$ cat src/rtl/parking_pkg.sv
// Shared types and constants for the car-park occupancy counter.
package parking_pkg;

   // Passage-tracking states: EN* walk an inward car, EX* an outward one.
   typedef enum logic [2:0] {
      IDLE,
      EN1,
      EN2,
      EN3,
      EX1,
      EX2,
      EX3,
      ERR
   } state_t;

   // Synchronized sensor codes, packed as {outer, inner}; 1 = beam blocked.
   localparam logic [1:0] CLEAR = 2'b00;
   localparam logic [1:0] OUTER = 2'b10;
   localparam logic [1:0] BOTH  = 2'b11;
   localparam logic [1:0] INNER = 2'b01;

endpackage

$ cat src/rtl/sync_ff.sv
// Multi-stage single-bit synchronizer with asynchronous active-low clear.
module sync_ff #(
   parameter int STAGES = 2
) (
   input  logic clk,
   input  logic rst_n,
   input  logic d,
   output logic q
);

   logic [STAGES-1:0] chain;

   // Shift the raw input through the flop chain; the last stage is safe to use.
   // NOTE: sequential state uses non-blocking assignments so every flop samples
   // the pre-edge value of its neighbour, giving a real shift register.
   always_ff @(posedge clk or negedge rst_n) begin
      if (!rst_n) begin
         chain <= '0;
      end else begin
         chain <= {chain[STAGES-2:0], d};
      end
   end

   assign q = chain[STAGES-1];

endmodule

$ cat src/rtl/parking.sv
// Car-park occupancy counter: tracks beam sequences on one lane and keeps a
// saturating count of cars inside.
module parking
   import parking_pkg::*;
#(
   parameter int MAX_COUNT   = 255,
   parameter int SYNC_STAGES = 2
) (
   input  logic       clk,
   input  logic       reset,
   input  logic       a,
   input  logic       b,
   output logic [7:0] count,
   output logic       full,
   output logic       empty
);

   localparam logic [7:0] COUNT_MAX = 8'(MAX_COUNT);

   logic       as;
   logic       bs;
   logic [1:0] code;
   state_t     state;
   state_t     next;
   logic       inc;
   logic       dec;

   sync_ff #(.STAGES(SYNC_STAGES)) u_sync_a (
      .clk   (clk),
      .rst_n (reset),
      .d     (a),
      .q     (as)
   );

   sync_ff #(.STAGES(SYNC_STAGES)) u_sync_b (
      .clk   (clk),
      .rst_n (reset),
      .d     (b),
      .q     (bs)
   );

   assign code = {as, bs};

   // State register.
   always_ff @(posedge clk or negedge reset) begin
      if (!reset) begin
         state <= IDLE;
      end else begin
         state <= next;
      end
   end

   // Next-state decode; a completed passage pulses inc or dec for one cycle.
   // NOTE: every output gets a default before the case so no path leaves a
   // signal unassigned, which would otherwise infer a latch.
   always_comb begin
      next = state;
      inc  = 1'b0;
      dec  = 1'b0;
      unique case (state)
         IDLE: begin
            unique case (code)
               OUTER:   next = EN1;
               INNER:   next = EX1;
               BOTH:    next = ERR;
               default: next = IDLE;
            endcase
         end
         EN1: begin
            unique case (code)
               BOTH:    next = EN2;
               CLEAR:   next = IDLE;
               INNER:   next = ERR;
               default: next = EN1;
            endcase
         end
         EN2: begin
            unique case (code)
               INNER:   next = EN3;
               OUTER:   next = EN1;
               CLEAR:   next = ERR;
               default: next = EN2;
            endcase
         end
         EN3: begin
            unique case (code)
               CLEAR: begin
                  next = IDLE;
                  inc  = 1'b1;
               end
               BOTH:    next = EN2;
               OUTER:   next = ERR;
               default: next = EN3;
            endcase
         end
         EX1: begin
            unique case (code)
               BOTH:    next = EX2;
               CLEAR:   next = IDLE;
               OUTER:   next = ERR;
               default: next = EX1;
            endcase
         end
         EX2: begin
            unique case (code)
               OUTER:   next = EX3;
               INNER:   next = EX1;
               CLEAR:   next = ERR;
               default: next = EX2;
            endcase
         end
         EX3: begin
            unique case (code)
               CLEAR: begin
                  next = IDLE;
                  dec  = 1'b1;
               end
               BOTH:    next = EX2;
               INNER:   next = ERR;
               default: next = EX3;
            endcase
         end
         ERR: begin
            if (code == CLEAR) begin
               next = IDLE;
            end
         end
         default: next = IDLE;
      endcase
   end

   // Occupancy register, saturating at both ends.
   always_ff @(posedge clk or negedge reset) begin
      if (!reset) begin
         count <= '0;
      end else if (inc && (count != COUNT_MAX)) begin
         count <= count + 8'd1;
      end else if (dec && (count != 8'd0)) begin
         count <= count - 8'd1;
      end
   end

   assign full  = (count == COUNT_MAX);
   assign empty = (count == 8'd0);

endmodule

$ cat config.mk
export PLATFORM = ihp-sg13g2
export DESIGN_NAME = parking
export DESIGN_NICKNAME = d
export VERILOG_FILES = /design/src/rtl/parking_pkg.sv /design/src/rtl/sync_ff.sv /design/src/rtl/parking.sv
export SDC_FILE = /design/constraint.sdc
export NUM_CORES = 1
export LEC_CHECK = 0
export BUFFER_PORTS_ARGS = -buffer_cell sg13g2_buf_4
export CAP_MARGIN = 25
export CELL_PAD_IN_SITES_DETAIL_PLACEMENT = 0
export CELL_PAD_IN_SITES_GLOBAL_PLACEMENT = 2
export CORE_UTILIZATION = 36
export CTS_CLUSTER_DIAMETER = 80
export DETAILED_ROUTE_END_ITERATION = 10
export PLACE_DENSITY = 0.89
export SETUP_SLACK_MARGIN = 0.15
export SLEW_MARGIN = 20
export SYNTH_ARGS = -nofsm -noshare
export SYNTH_HDL_FRONTEND = slang
export SYNTH_HIERARCHICAL = 1
export SYNTH_SLANG_ARGS = --single-unit
$ cat constraint.sdc
create_clock -name clk -period 1.5 [get_ports clk]
set_clock_uncertainty 0.2 [all_clocks]
set_input_delay 0.3 -clock clk [delete_from_list [all_inputs] [get_ports clk]]
set_output_delay 0.3 -clock clk [all_outputs]
set_load 0.01 [all_outputs]
After elaboration in Yosys (flattened, before gate mapping)
Cells that the tools add are included.
{ "word_totals": {"output_inout_bits": 10, "ff_bits": 15, "mem_count": 0, "in_bits": 4, "latchBits": 0, "word_cells": 40, "mem_bits_rw": 0, "rom_bits": 0} }
{ "classes": {"reduce_logical": 7, "shifts": 0, "magnitude_cmp": 0, "n_eq_ne": 13, "n_div": 0, "bitwise_logic": 0, "add_sub_neg": 2, "mul": 0, "n_mux": 14} }
{ "op_table": {"columns": ["cell", "count"], "rows": [
  ["3-bit one-hot mux with 3 select lines", 6],
  ["3-bit one-hot mux with 8 select lines", 1],
  ["8-bit 2-to-1 mux", 2],
  ["3-bit equality test (second input constant)", 4],
  ["8-bit by 1-bit adder with 8-bit output (second input constant)", 1],
  ["8-bit equality test (second input constant)", 1],
  ["8-bit logical NOT", 1],
  ["8-bit inequality test (second input constant)", 1],
  ["8-bit nonzero test", 1],
  ["8-bit by 1-bit subtractor with 8-bit output (second input constant)", 1],
  ["3-bit by 2-bit equality test with 1-bit output (second input constant)", 2],
  ["2-bit one-hot mux with 3 select lines", 1],
  ["2-bit equality test (second input constant)", 2],
  ["3-bit by 1-bit equality test with 1-bit output (second input constant)", 1],
  ["3-bit logical NOT", 1],
  ["1-bit 2-to-1 mux", 3],
  ["3-bit 2-to-1 mux", 1],
  ["2-bit by 1-bit equality test with 1-bit output (second input constant)", 1],
  ["1-bit logical AND", 2],
  ["2-bit logical NOT", 1],
  ["2-bit inequality test (second input constant)", 1],
  ["2-bit nonzero test", 1]
]} }

Logic depth before layout (Yosys ltp)
Gate-level depths: netlist (run 1).
{ "depth": {"depth_word": 6, "ltp_mapped": 6, "mapped_depth_nobuf": 5} }

Cells and area by module
Netlist (run 1), hierarchy kept.
{ "modules_own_cells": {"columns": ["module", "seq_area_each_um2", "n_inst", "area_each_um2", "cells_per_inst"], "rows": [
  ["parking", 538.9, 1, 1398.7, 99],
  ["sync_ff", 98.0, 2, 98.0, 2]
]} }

Worst setup path after synthesis (run 1)
OpenSTA, ideal clock, no wires.
{ "synth_path": {"path_kind": "register to register", "from": "register count[0]", "to": "register count[7]", "period_less_slack_ns": 1.335, "arrival_time_ns": 1.016, "setup_ns": 0.119, "path_stages_with_launch": 6, "slack_ns": 0.165, "path_buffers": 0, "required_ns": 1.181, "path_cell_list": "dfrbpq_1 -> or3_1 -> nor3_1 -> mux2_1 -> or2_1 -> a21o_1"} }
{ "synth_via": {"elab_chain_len": 3, "elab_cells_between_ends": 9, "classes_between": "add/sub (2); eq/ne (1); mux (2); reduce/logical (4)"} }
{ "synth_rtl": {"columns": ["item", "line_no", "text"], "rows": [
  ["from (decl)", "parking.sv:13", "output logic [7:0] count,"],
  ["from (signal assigned)", "parking.sv:137", "count <= count + 8'd1;"],
  ["from (signal assigned)", "parking.sv:139", "count <= count - 8'd1;"],
  ["8-bit by 1-bit subtractor with 8-bit output, or another cell as far along", "parking.sv:139", null],
  ["8-bit 2-to-1 mux, or another cell as far along", "parking.sv:138", "end else if (dec && (count != 8'd0)) begin"],
  ["8-bit 2-to-1 mux / 2-bit nonzero test (equally long branches)", null, null]
]} }
Several ways; a longest one is shown, not always the timed one. The select of a mux whose other input is x is not followed.
A chain may end at the register's enable or synchronous reset.

Worst setup path after layout (run 1)
{ "layout_path": {"from": "register count[3]", "to": "output port empty"} }
{ "layout_via": {"elab_chain_len": 1} }
{ "layout_rtl": {"columns": ["item", "line_no", "text"], "rows": [
  ["8-bit logical NOT", "parking.sv:144", "assign empty = (count == 8'd0);"],
  ["to (decl)", "parking.sv:15", "output logic empty"]
]} }
Every way passes these cells.

==> qor.csv, run 1 <==
stage,metric,value,unit
timing,Final Slew Violations,0,
logic_synthesis,xor/xnor cell area share of the yosys netlist,4.55,%
finish,fill cell count,257,
finish,post-layout net count,157,
timing,post-route clock period utilization,92.7,%
finish,Antenna diodes,0,
logic_synthesis,sequential area share after synthesis,46.1,%
finish,fraction of layout cells with a size suffix above 1,25.7,%
timing,Worst-Margin Slew,0.208,ns
cts,CTS tree,done,
timing,Final setup viols,0,
floorplan,tap cells,0,
logic_synthesis,synthesized instance count,103,
min_path,hold crit path type,input pin to asynchronous set/reset pin,
timing,endpoints failing hold,0,
logic_synthesis,top cell type's share of synthesized area,46.1,%
floorplan,die area,10300,µm²
cts,CTS HTree Levels,2,
logic_synthesis,Post-synth top cells,"dfrbpq_1 (15), o21ai_1 (10), nor2_1 (9), a21oi_1 (7)",
grt,Total GRT Usage,4.67,%
logic_synthesis,simple-gate area share of the yosys netlist,28.2,%
logic_synthesis,Ys Warns,5,
finish,P&R area growth vs syn,34.9,%
routing,post-route ant nets,0,
cts,root buffer cell,buf_2,
routing,Detailed Route Iter0 Violations,71,
pwr,pwr dens,752,nW/µm²
routing,"wirelength, routed",3.29,mm
cts,Clock Latency Late Sink,0.19,ns
finish,final std cells w/o fill,152,
placement,Detail Placement HPWL,2.21,mm
logic_synthesis,ys flop type,dfrbpq_1,
grt,number of global-route vias before repair,855,
placement,I/O Buffers,13,
finish,Sequential Area,748,µm²
cts,Clock transition at path regs,0.06,ns
timing,Hold Slack,0.130,ns
floorplan,chip height,102,µm
cts,Num CTS Buffers,5,
finish,final core occ,50.6,%
logic_synthesis,Netlist cell types,28,
floorplan,Die W,102,µm
critical_path,CP Capture Type,primary output,
critical_path,critical path class,flip-flop to primary output,
grt,first-pass GRT wire length,5.26,mm
routing,via-per-instance ratio,5.88,
critical_path,CP Launch Type,flip-flop,
placement,GP Congestion,0.473,
pwr,peak supply drop,0.00433,V
routing,DR vias,894,
grt,grt ovf,0,
timing,fmax,719,MHz
routing,Residual DRC,0,
logic_synthesis,syn_area_per_cell,15.5,µm²
routing,WL/cell,21.6,µm
run,max_cap viols,0,
timing,setup TNS,0,ns
routing,Metal2 WL,1.90,mm
logic_synthesis,compound-gate portion of the synthesized area,16.3,%
routing,DRT Pass-1 Iters,4,
grt,largest net degree at the start of global routing,9,
cts,Clock Sinks,15,
pwr,leak pwr,142,nW
routing,routed wl Metal3,1.30,mm
critical_path,Worst Path Arrival,0.89,ns
logic_synthesis,largest family of logic cells by synthesized area,simple AND/OR/NAND/NOR gates,
timing,RSZ-0062 raised after global routing,yes,
floorplan,initial core utilization,37.5,%
floorplan,core area,4260,µm²
grt,initial antenna violation count,0,
logic_synthesis,synth top area cells,"dfrbpq_1 (46%), o21ai_1 (5.7%), nor2_1 (4.1%), a22oi_1 (4.1%), a21oi_1 (4.0%)",
cts,Clock Tree Buf Depth,2,
critical_path,Crit Path Max Fanout,4,
finish,multi-input logic area,847,µm²
logic_synthesis,most numerous cell in the Yosys netlist,dfrbpq_1,
logic_synthesis,cell area after synthesis,1590,µm²
timing,max-fanout violation count,0,
logic_synthesis,post-synthesis mux area share,1.14,%
logic_synthesis,syn_nets,107,
timing,normalized max-slew margin,91.7,%
run_status,status,finished clean,
floorplan,Rows,17,
critical_path,WP data required,1.00,ns
floorplan,I/O pins,14,
logic_synthesis,Yosys reg bits,15,
logic_synthesis,post-synth top area cell,dfrbpq_1,
placement,placed cell count,123,
timing,Tmin final,1.39,ns
routing,wire length on Metal4,86,µm
==> layer usage <==
layer	track usage [%]	share of wire, %	vias up
Metal5	0	0	-
Metal4	0	2.6	0
Metal3	6.40	40	20
Metal2	13.2	58	399
Metal1	-	-	475
==> through the flow <==
stage               setup WS, ns  power [mW]  area (µm²)
CTS                        0.132        1.56        2040
detailed placement         0.104        1.32        1830
floorplan                  0.165        1.11        1590
global route              0.0663        1.72        2150
finish                     0.109        1.62        2150
global placement           0.139        1.32        1830
==> power breakdown <==
group	internal [mW]	switching, mW
registers	0.724	0.0717
clock network	0.0679	0.0945
logic	0.334	0.326
total	1.13	0.492
==> area by class of cell <==
class / instances / share of cell area [%]
multi-input combinational: 79 / 39.4
timing repair buffer: 46 / 22.0
clock buffer: 5 / 2.11
clock inverter: 1 / 0.253
sequential: 15 / 34.7
inverter: 6 / 1.52
==> placed cells by master (no fill, tap or decap), types with 6 or more instances in the layout <==
cell       n
dfrbpq_1   8
o21ai_1   10
dfrbpq_2   7
buf_1     27
buf_4     14
a22oi_1    6
nor2_1     9
buf_2      6
a21oi_1    6
inv_1      7
==> worst max-delay path, cell delays in order (launching register included) <==
cell      delay [ns]
dfrbpq_2        0.21
or4_1           0.23
nor3_2          0.13
buf_4           0.13
==> sequential cells by signal, summed over array words and instances (netlist names) <==
register and cells:
count 8, state 3, u_sync_a/chain 2, u_sync_b/chain 2
==> path summary, 6_finish.rpt <==
check | startpoint | slack (ns) | cells after the start | to
setup / recovery | count[3]$_DFFE_PN0P_ | 0.11 | 3 | empty
hold / removal | reset | 0.13 | 1 | count[4]$_DFFE_PN0P_
setup reg to reg | count[3]$_DFFE_PN0P_ | 0.12 | 7 | count[2]$_DFFE_PN0P_
hold reg to reg | count[2]$_DFFE_PN0P_ | 0.17 | 2 | count[2]$_DFFE_PN0P_
max in group asynchronous | reset | 0.69 | 2 | u_sync_a/chain[0]$_DFF_PN0_
min in group clk | count[2]$_DFFE_PN0P_ | 0.17 | 2 | count[2]$_DFFE_PN0P_
==> logic make-up (layout without fill, tap and decap cells) <==
group	Yosys count	after routing
and+or+nand+nor	47	47
AOI/OAI and AO/OA	26	26
DFF	15	15
buffers and inverters	9	58
xor gates and xnor gates	5	5
muxes	1	1
==> what timing repair did <==
item	4_1_cts	5_1_grt
hold buffers	4	0
setup endpoints to repair	4	10
gates resized for setup	7	9
setup buffers	11	8
hold endpoints to repair	4	0
pin swaps	3	11
No activity file was read; power rests on OpenSTA's default activity.
==> run 2: changes to the inputs <==
--- a/config.mk
+++ b/config.mk
@@ -9,10 +9,10 @@
 export CAP_MARGIN = 25
 export CELL_PAD_IN_SITES_DETAIL_PLACEMENT = 0
 export CELL_PAD_IN_SITES_GLOBAL_PLACEMENT = 2
-export CORE_UTILIZATION = 36
+export CORE_UTILIZATION = 39
 export CTS_CLUSTER_DIAMETER = 80
 export DETAILED_ROUTE_END_ITERATION = 10
-export PLACE_DENSITY = 0.89
+export PLACE_DENSITY = 0.94
 export SETUP_SLACK_MARGIN = 0.15
 export SLEW_MARGIN = 20
 export SYNTH_ARGS = -nofsm -noshare
==> constraint.sdc (replaced) <==
create_clock -name clk -period 1.6 [get_ports clk]
set_clock_uncertainty 0.2 [all_clocks]
set_input_delay 0.32 -clock clk [delete_from_list [all_inputs] [get_ports clk]]
set_output_delay 0.32 -clock clk [all_outputs]
set_load 0.01 [all_outputs]
==> run 2 against run 1 <==
  * First-iteration DRC count increased by 8.5%
  * Die area shrank 5.1%
  * Total power is 13% lower
  * Final area down 8.8%
  * Critical path type is now flip-flop to flip-flop
  * Largest cell class unchanged
  * Largest power group unchanged
==> qor.csv, run 2 (synthesized netlist as in run 1, its figures left out) <==
stage,metric,value,unit,change
pwr,pwr dens,714,nW/µm²,was 752 nW/µm²
floorplan,Die W,99.0,µm,was 102 µm
routing,"wirelength, routed",3.00,mm,was 3.29 mm
timing,fmax,720,MHz,
cts,CTS HTree Levels,2,,unchanged
finish,most frequent cells in the layout,"buf_4 (14), dfrbpq_1 (11), buf_1 (11), o21ai_1 (10), nor2_1 (9)",,"was buf_1 (27), buf_4 (14), o21ai_1 (10), nor2_1 (9), dfrbpq_1 (8)"
routing,via-per-instance ratio,6.31,,was 5.88
pwr,Pwr Total,1.40,mW,was 1.62 mW
floorplan,Rows,16,,was 17
timing,Final setup viols,0,,unchanged
cts,Clock Sinks,15,,unchanged
finish,"commonest non-fill, non-tap cell in the layout",buf_4,,was buf_1
critical_path,Worst Path Arrival,1.27,ns,was 0.89 ns
timing,endpoints failing hold,0,,unchanged
routing,Residual DRC,0,,unchanged
critical_path,R2R setup slack,0.21,ns,was 0.12 ns
timing,Tmin final,1.39,ns,
finish,P&R area growth vs syn,23.1,%,was 34.9%
timing,post-route clock period utilization,86.8,%,
grt,grt ovf,0,,unchanged
critical_path,CP Launch Type,flip-flop,,unchanged
timing,setup TNS,0,ns,unchanged
grt,largest net degree at the start of global routing,9,,unchanged
critical_path,CP Capture Type,flip-flop,,was primary output
floorplan,initial core utilization,41.6,%,was 37.5%
finish,Biggest register,count,,unchanged
routing,DR vias,846,,was 894
routing,WL/cell,22.4,µm,was 21.6 µm
finish,fraction of layout cells with a size suffix above 1,21.6,%,was 25.7%
timing,Final Slew Violations,0,,unchanged
critical_path,WP data required,1.48,ns,was 1.00 ns
placement,I/O Buffers,13,,unchanged
critical_path,Crit. Startpoint,count[0]$_DFFE_PN0P_,,was count[3]$_DFFE_PN0P_
critical_path,critical path class,flip-flop to flip-flop,,was flip-flop to primary output
routing,DRT Pass-1 Iters,4,,unchanged
grt,initial antenna violation count,0,,unchanged
pwr,leak pwr,129,nW,was 142 nW
critical_path,Reg2Reg Depth,5,,was 7
finish,Antenna diodes,0,,unchanged
routing,Detailed Route Iter0 Violations,77,,was 71
min_path,Hold Path Depth,0,,
timing,normalized max-slew margin,91.3,%,was 91.7%
cts,Num CTS Buffers,5,,unchanged
timing,RSZ-0062 raised after global routing,yes,,unchanged
placement,Detail Placement HPWL,2.06,mm,was 2.21 mm
grt,number of global-route vias before repair,796,,was 855
critical_path,end of the critical path,count[7]$_DFFE_PN0P_,,was empty
cts,Clock transition at path regs,0.05,ns,was 0.06 ns
floorplan,tap cells,0,,unchanged
timing,Worst-Margin Slew,0.218,ns,was 0.208 ns
floorplan,die area,9790,µm²,"was 10,300 µm²"
run,max_cap viols,0,,unchanged
placement,DP Area,1790,µm²,was 1830 µm²
floorplan,chip height,99.0,µm,was 102 µm
grt,first-pass GRT wire length,4.64,mm,was 5.26 mm
cts,CTS tree,done,,unchanged
run_status,status,finished clean,,unchanged
timing,max-fanout violation count,0,,unchanged
floorplan,I/O pins,14,,unchanged
cts,root buffer cell,buf_2,,unchanged
critical_path,Crit Path Max Fanout,7,,was 4
finish,design area,1960,µm²,was 2150 µm²
routing,post-route ant nets,0,,unchanged
finish,post-layout net count,139,,was 157
floorplan,core area,3830,µm²,was 4260 µm²
finish,max reg flops,8,,unchanged
placement,GP Congestion,0.454,,was 0.473
grt,Total GRT Usage,4.52,%,was 4.67%
critical_path,FF-to-FF End,count[7]$_DFFE_PN0P_,,was count[2]$_DFFE_PN0P_
timing,Hold Slack,0.00525,ns,was 0.130 ns
finish,leading registers by flop count,"count: 8 flops, state: 3 flops",,unchanged
pwr,peak supply drop,0.00570,V,was 0.00433 V
cts,Clock Tree Buf Depth,2,,unchanged
cts,Clock Latency Late Sink,0.18,ns,was 0.19 ns
critical_path,worst r2r src,count[0]$_DFFE_PN0P_,,was count[3]$_DFFE_PN0P_
min_path,hold crit path type,flip-flop to flip-flop,,was input pin to asynchronous set/reset pin
## run 2: per-stage QoR
stage	setup slack (ns)	cells	utilization, %
after global routing	0.105	134	51.2
after detailed placement	0.184	117	46.6
after global placement	0.231	117	46.6
final	0.211	134	51.2
after floorplan	0.265	103	-
after CTS	0.120	126	48.7
## run 2: per-layer routing
| layer | track usage [%] | share of wire, % | wire length (µm) |
|---|---|---|---|
| Metal4 | 0 | 2.3 | 68 |
| Metal3 | 7.36 | 42 | 1270 |
| Metal2 | 11.2 | 55 | 1660 |
| Metal5 | 0 | 0 | 0 |
## run 2: timing repair
item	in CTS	in global routing
hold buffers	1	2
resized for setup	0	6
pin swaps	2	3
setup buffers	2	6
endpoints found under the hold margin	1	2
endpoints found under the setup margin	2	10
## run 2: area by class of cell
| cell class | instances | area (µm²) |
|---|---|---|
| Clock inverter | 1 | 5.44 |
| Inverter | 6 | 34.5 |
| Multi-Input combinational cell | 79 | 804 |
| Timing Repair Buffer | 28 | 332 |
| Fill cell | 219 | 1870 |
| Sequential cell | 15 | 742 |
| Clock buffer | 5 | 45.4 |
## run 2: worst min-delay path by stage
stage,from,to
after detailed placement,u_sync_a/chain[0]$_DFF_PN0_,u_sync_a/chain[1]$_DFF_PN0_
after CTS,u_sync_b/chain[0]$_DFF_PN0_,u_sync_b/chain[1]$_DFF_PN0_
final,u_sync_b/chain[0]$_DFF_PN0_,u_sync_b/chain[1]$_DFF_PN0_
after floorplan,u_sync_a/chain[0]$_DFF_PN0_,u_sync_a/chain[1]$_DFF_PN0_
after global placement,u_sync_b/chain[0]$_DFF_PN0_,u_sync_b/chain[1]$_DFF_PN0_
after global routing,u_sync_b/chain[0]$_DFF_PN0_,u_sync_b/chain[1]$_DFF_PN0_
## run 2: report_power, final
part / switching, mW / internal (mW) / total (mW)
combinational: 0.227 / 0.247 / 0.474
clock: 0.0860 / 0.0636 / 0.150
sequential: 0.101 / 0.677 / 0.777
## run 2: critical path, stage by stage (launching register included)
cell and delay [ns]:
dfrbpq_2 0.22, or3_1 0.21, nor3_1 0.20, mux2_1 0.22, or2_1 0.12, a21o_1 0.11
==> run 3: changes to the inputs <==
--- a/config.mk
+++ b/config.mk
@@ -12,7 +12,7 @@
 export CORE_UTILIZATION = 39
 export CTS_CLUSTER_DIAMETER = 80
 export DETAILED_ROUTE_END_ITERATION = 10
-export PLACE_DENSITY = 0.94
+export PLACE_DENSITY_LB_ADDON = 0.1
 export SETUP_SLACK_MARGIN = 0.15
 export SLEW_MARGIN = 20
 export SYNTH_ARGS = -nofsm -noshare
==> run 3 against run 2 <==
  * Global-route usage grew 0.17 points
  * Die area unchanged
  * Maximum frequency decreased by 2.4%
  * First-iteration DRC count is 10% lower
  * Sequential share of layout area shrank 0.37 points
  * Core utilization is 0.38 points higher
  * Sequential cell count stayed put
  * Routed wire length is 0.10% lower
  * Critical path type is now flip-flop to primary output
  * Largest cell class unchanged
==> qor.csv, run 3 (synthesized netlist as in run 1, its figures left out) <==
stage,metric,value,unit,change
timing,fmax,703,MHz,was 720 MHz
min_path,hold crit path type,flip-flop to flip-flop,,unchanged
floorplan,I/O pins,14,,unchanged
routing,DR vias,836,,was 846
pwr,pwr dens,704,nW/µm²,was 714 nW/µm²
placement,GP Congestion,0.470,,was 0.454
floorplan,die area,9790,µm²,unchanged
timing,Final setup viols,0,,unchanged
routing,post-route ant nets,0,,unchanged
timing,endpoints failing hold,0,,unchanged
run,max_cap viols,0,,unchanged
cts,Clock Tree Buf Depth,2,,unchanged
timing,RSZ-0062 raised after global routing,yes,,unchanged
cts,Clock transition at path regs,0.05,ns,about the same
pwr,peak supply drop,0.00583,V,was 0.00570 V
run_status,status,finished clean,,unchanged
routing,"wirelength, routed",3.00,mm,about the same
routing,Detailed Route Iter0 Violations,69,,was 77
cts,Num CTS Buffers,5,,unchanged
routing,Residual DRC,0,,unchanged
pwr,leak pwr,127,nW,was 129 nW
cts,CTS HTree Levels,2,,unchanged
grt,largest net degree at the start of global routing,9,,unchanged
routing,routed wl Metal3,1.46,mm,was 1.27 mm
floorplan,chip height,99.0,µm,unchanged
floorplan,Die W,99.0,µm,unchanged
finish,final core occ,51.6,%,was 51.2%
critical_path,CP cell instances,nand3_1 > nor4_2 > buf_4,,was or3_1 > nor3_1 > mux2_1 > or2_1 > a21o_1
timing,Worst-Margin Slew,0.220,ns,was 0.218 ns
timing,normalized max-slew margin,91.2,%,was 91.3%
timing,setup TNS,0,ns,unchanged
finish,post-layout net count,140,,was 139
finish,max reg flops,8,,unchanged
timing,Tmin final,1.42,ns,was 1.39 ns
grt,initial antenna violation count,0,,unchanged
timing,Final Slew Violations,0,,unchanged
cts,Clock Sinks,15,,unchanged
routing,Metal2 WL,1.47,mm,was 1.66 mm
critical_path,CP Capture Type,primary output,,was flip-flop
finish,Antenna diodes,0,,unchanged
critical_path,CP max stage delay,0.24,ns,was 0.22 ns
grt,Total GRT Usage,4.69,%,was 4.52%
floorplan,tap cells,0,,unchanged
routing,wire length on Metal4,63,µm,was 68 µm
finish,"commonest non-fill, non-tap cell in the layout",buf_4,,unchanged
critical_path,Worst Path Arrival,0.90,ns,was 1.27 ns
cts,root buffer cell,buf_2,,unchanged
timing,max-fanout violation count,0,,unchanged
placement,Detail Placement HPWL,2.13,mm,was 2.06 mm
floorplan,initial core utilization,41.6,%,unchanged
grt,first-pass GRT wire length,4.85,mm,was 4.64 mm
cts,CTS tree,done,,unchanged
routing,via-per-instance ratio,6.19,,was 6.31
finish,most frequent cells in the layout,"buf_4 (14), dfrbpq_1 (12), buf_1 (11), o21ai_1 (10), nor2_1 (9)",,"was buf_4 (14), dfrbpq_1 (11), buf_1 (11), o21ai_1 (10), nor2_1 (9)"
floorplan,Rows,16,,unchanged
finish,leading registers by flop count,"count: 8 flops, state: 3 flops",,unchanged
timing,post-route clock period utilization,88.9,%,was 86.8%
floorplan,core area,3830,µm²,unchanged
critical_path,WP data required,1.08,ns,was 1.48 ns
finish,fraction of layout cells with a size suffix above 1,21.5,%,was 21.6%
grt,number of global-route vias before repair,858,,was 796
routing,DRT Pass-1 Iters,4,,unchanged
critical_path,CP Launch Type,flip-flop,,unchanged
routing,WL/cell,22.2,µm,was 22.4 µm
cts,Clock Latency Late Sink,0.19,ns,was 0.18 ns
critical_path,slowest cell on the critical path,dfrbpq_2,,unchanged
critical_path,Crit Path Max Fanout,7,,unchanged
critical_path,critical path class,flip-flop to primary output,,was flip-flop to flip-flop
finish,P&R area growth vs syn,24.0,%,was 23.1%
grt,grt ovf,0,,unchanged
placement,I/O Buffers,13,,unchanged
finish,Biggest register,count,,unchanged
pwr,Pwr Total,1.39,mW,was 1.40 mW
critical_path,R2R setup slack,0.19,ns,was 0.21 ns
## run 3: worst paths after layout
path / from / to / cells past startpoint
max: count[0]$_DFFE_PN0P_ / full / 3
min: count[1]$_DFFE_PN0P_ / count[1]$_DFFE_PN0P_ / 1
max reg2reg: count[0]$_DFFE_PN0P_ / count[5]$_DFFE_PN0P_ / 7
min reg2reg: count[1]$_DFFE_PN0P_ / count[1]$_DFFE_PN0P_ / 1
max in group asynchronous: reset / u_sync_a/chain[0]$_DFF_PN0_ / 2
min in group asynchronous: reset / count[0]$_DFFE_PN0P_ / 1
## run 3: worst max-delay path: cells and delay by family (launching register included)
kind,cells,cell delay [ns]
and+or+nand+nor,2,0.33
buffers and inverters,1,0.14
DFF,1,0.24
## run 3: routing by layer
layer	track usage (%)	vias to the layer above	share of wire (%)
Metal5	0	-	0
Metal4	0	0	2.1
Metal3	7.93	13	49
Metal2	11.2	384	49
Metal1	-	439	-
## run 3: area by class of cell
cell class	count	area, µm²
clock buffers	5	45.4
clock inverters	1	5.44
fillers	230	1850
inverters	6	34.5
multi-input cells	79	804
flip-flops and latches	15	740
repair buffers	29	348
## run 3: through the flow
step                      std cells  hold slack (ns)  cell area, µm²  setup slack [ns]
final                           135            0.119            1980             0.177
after global routing            135            0.119            1980            0.0785
after CTS                       128           0.0195            1890             0.123
after detailed placement        117          -0.0158            1790             0.158
after global placement          117          -0.0160            1790             0.139
after floorplan                 103          -0.0164            1590             0.265
## run 3: repair_timing
action	CTS	global route
hold buffers	2	2
setup buffers	3	5
endpoints found under the hold margin	2	2
setup endpoints to repair	2	10
pin swaps	3	4
gates resized for setup	0	6
## run 3: where the power goes
part | internal, mW | switching (mW)
clock network | 0.0635 | 0.0838
logic | 0.244 | 0.213
registers | 0.675 | 0.114
total | 0.982 | 0.411
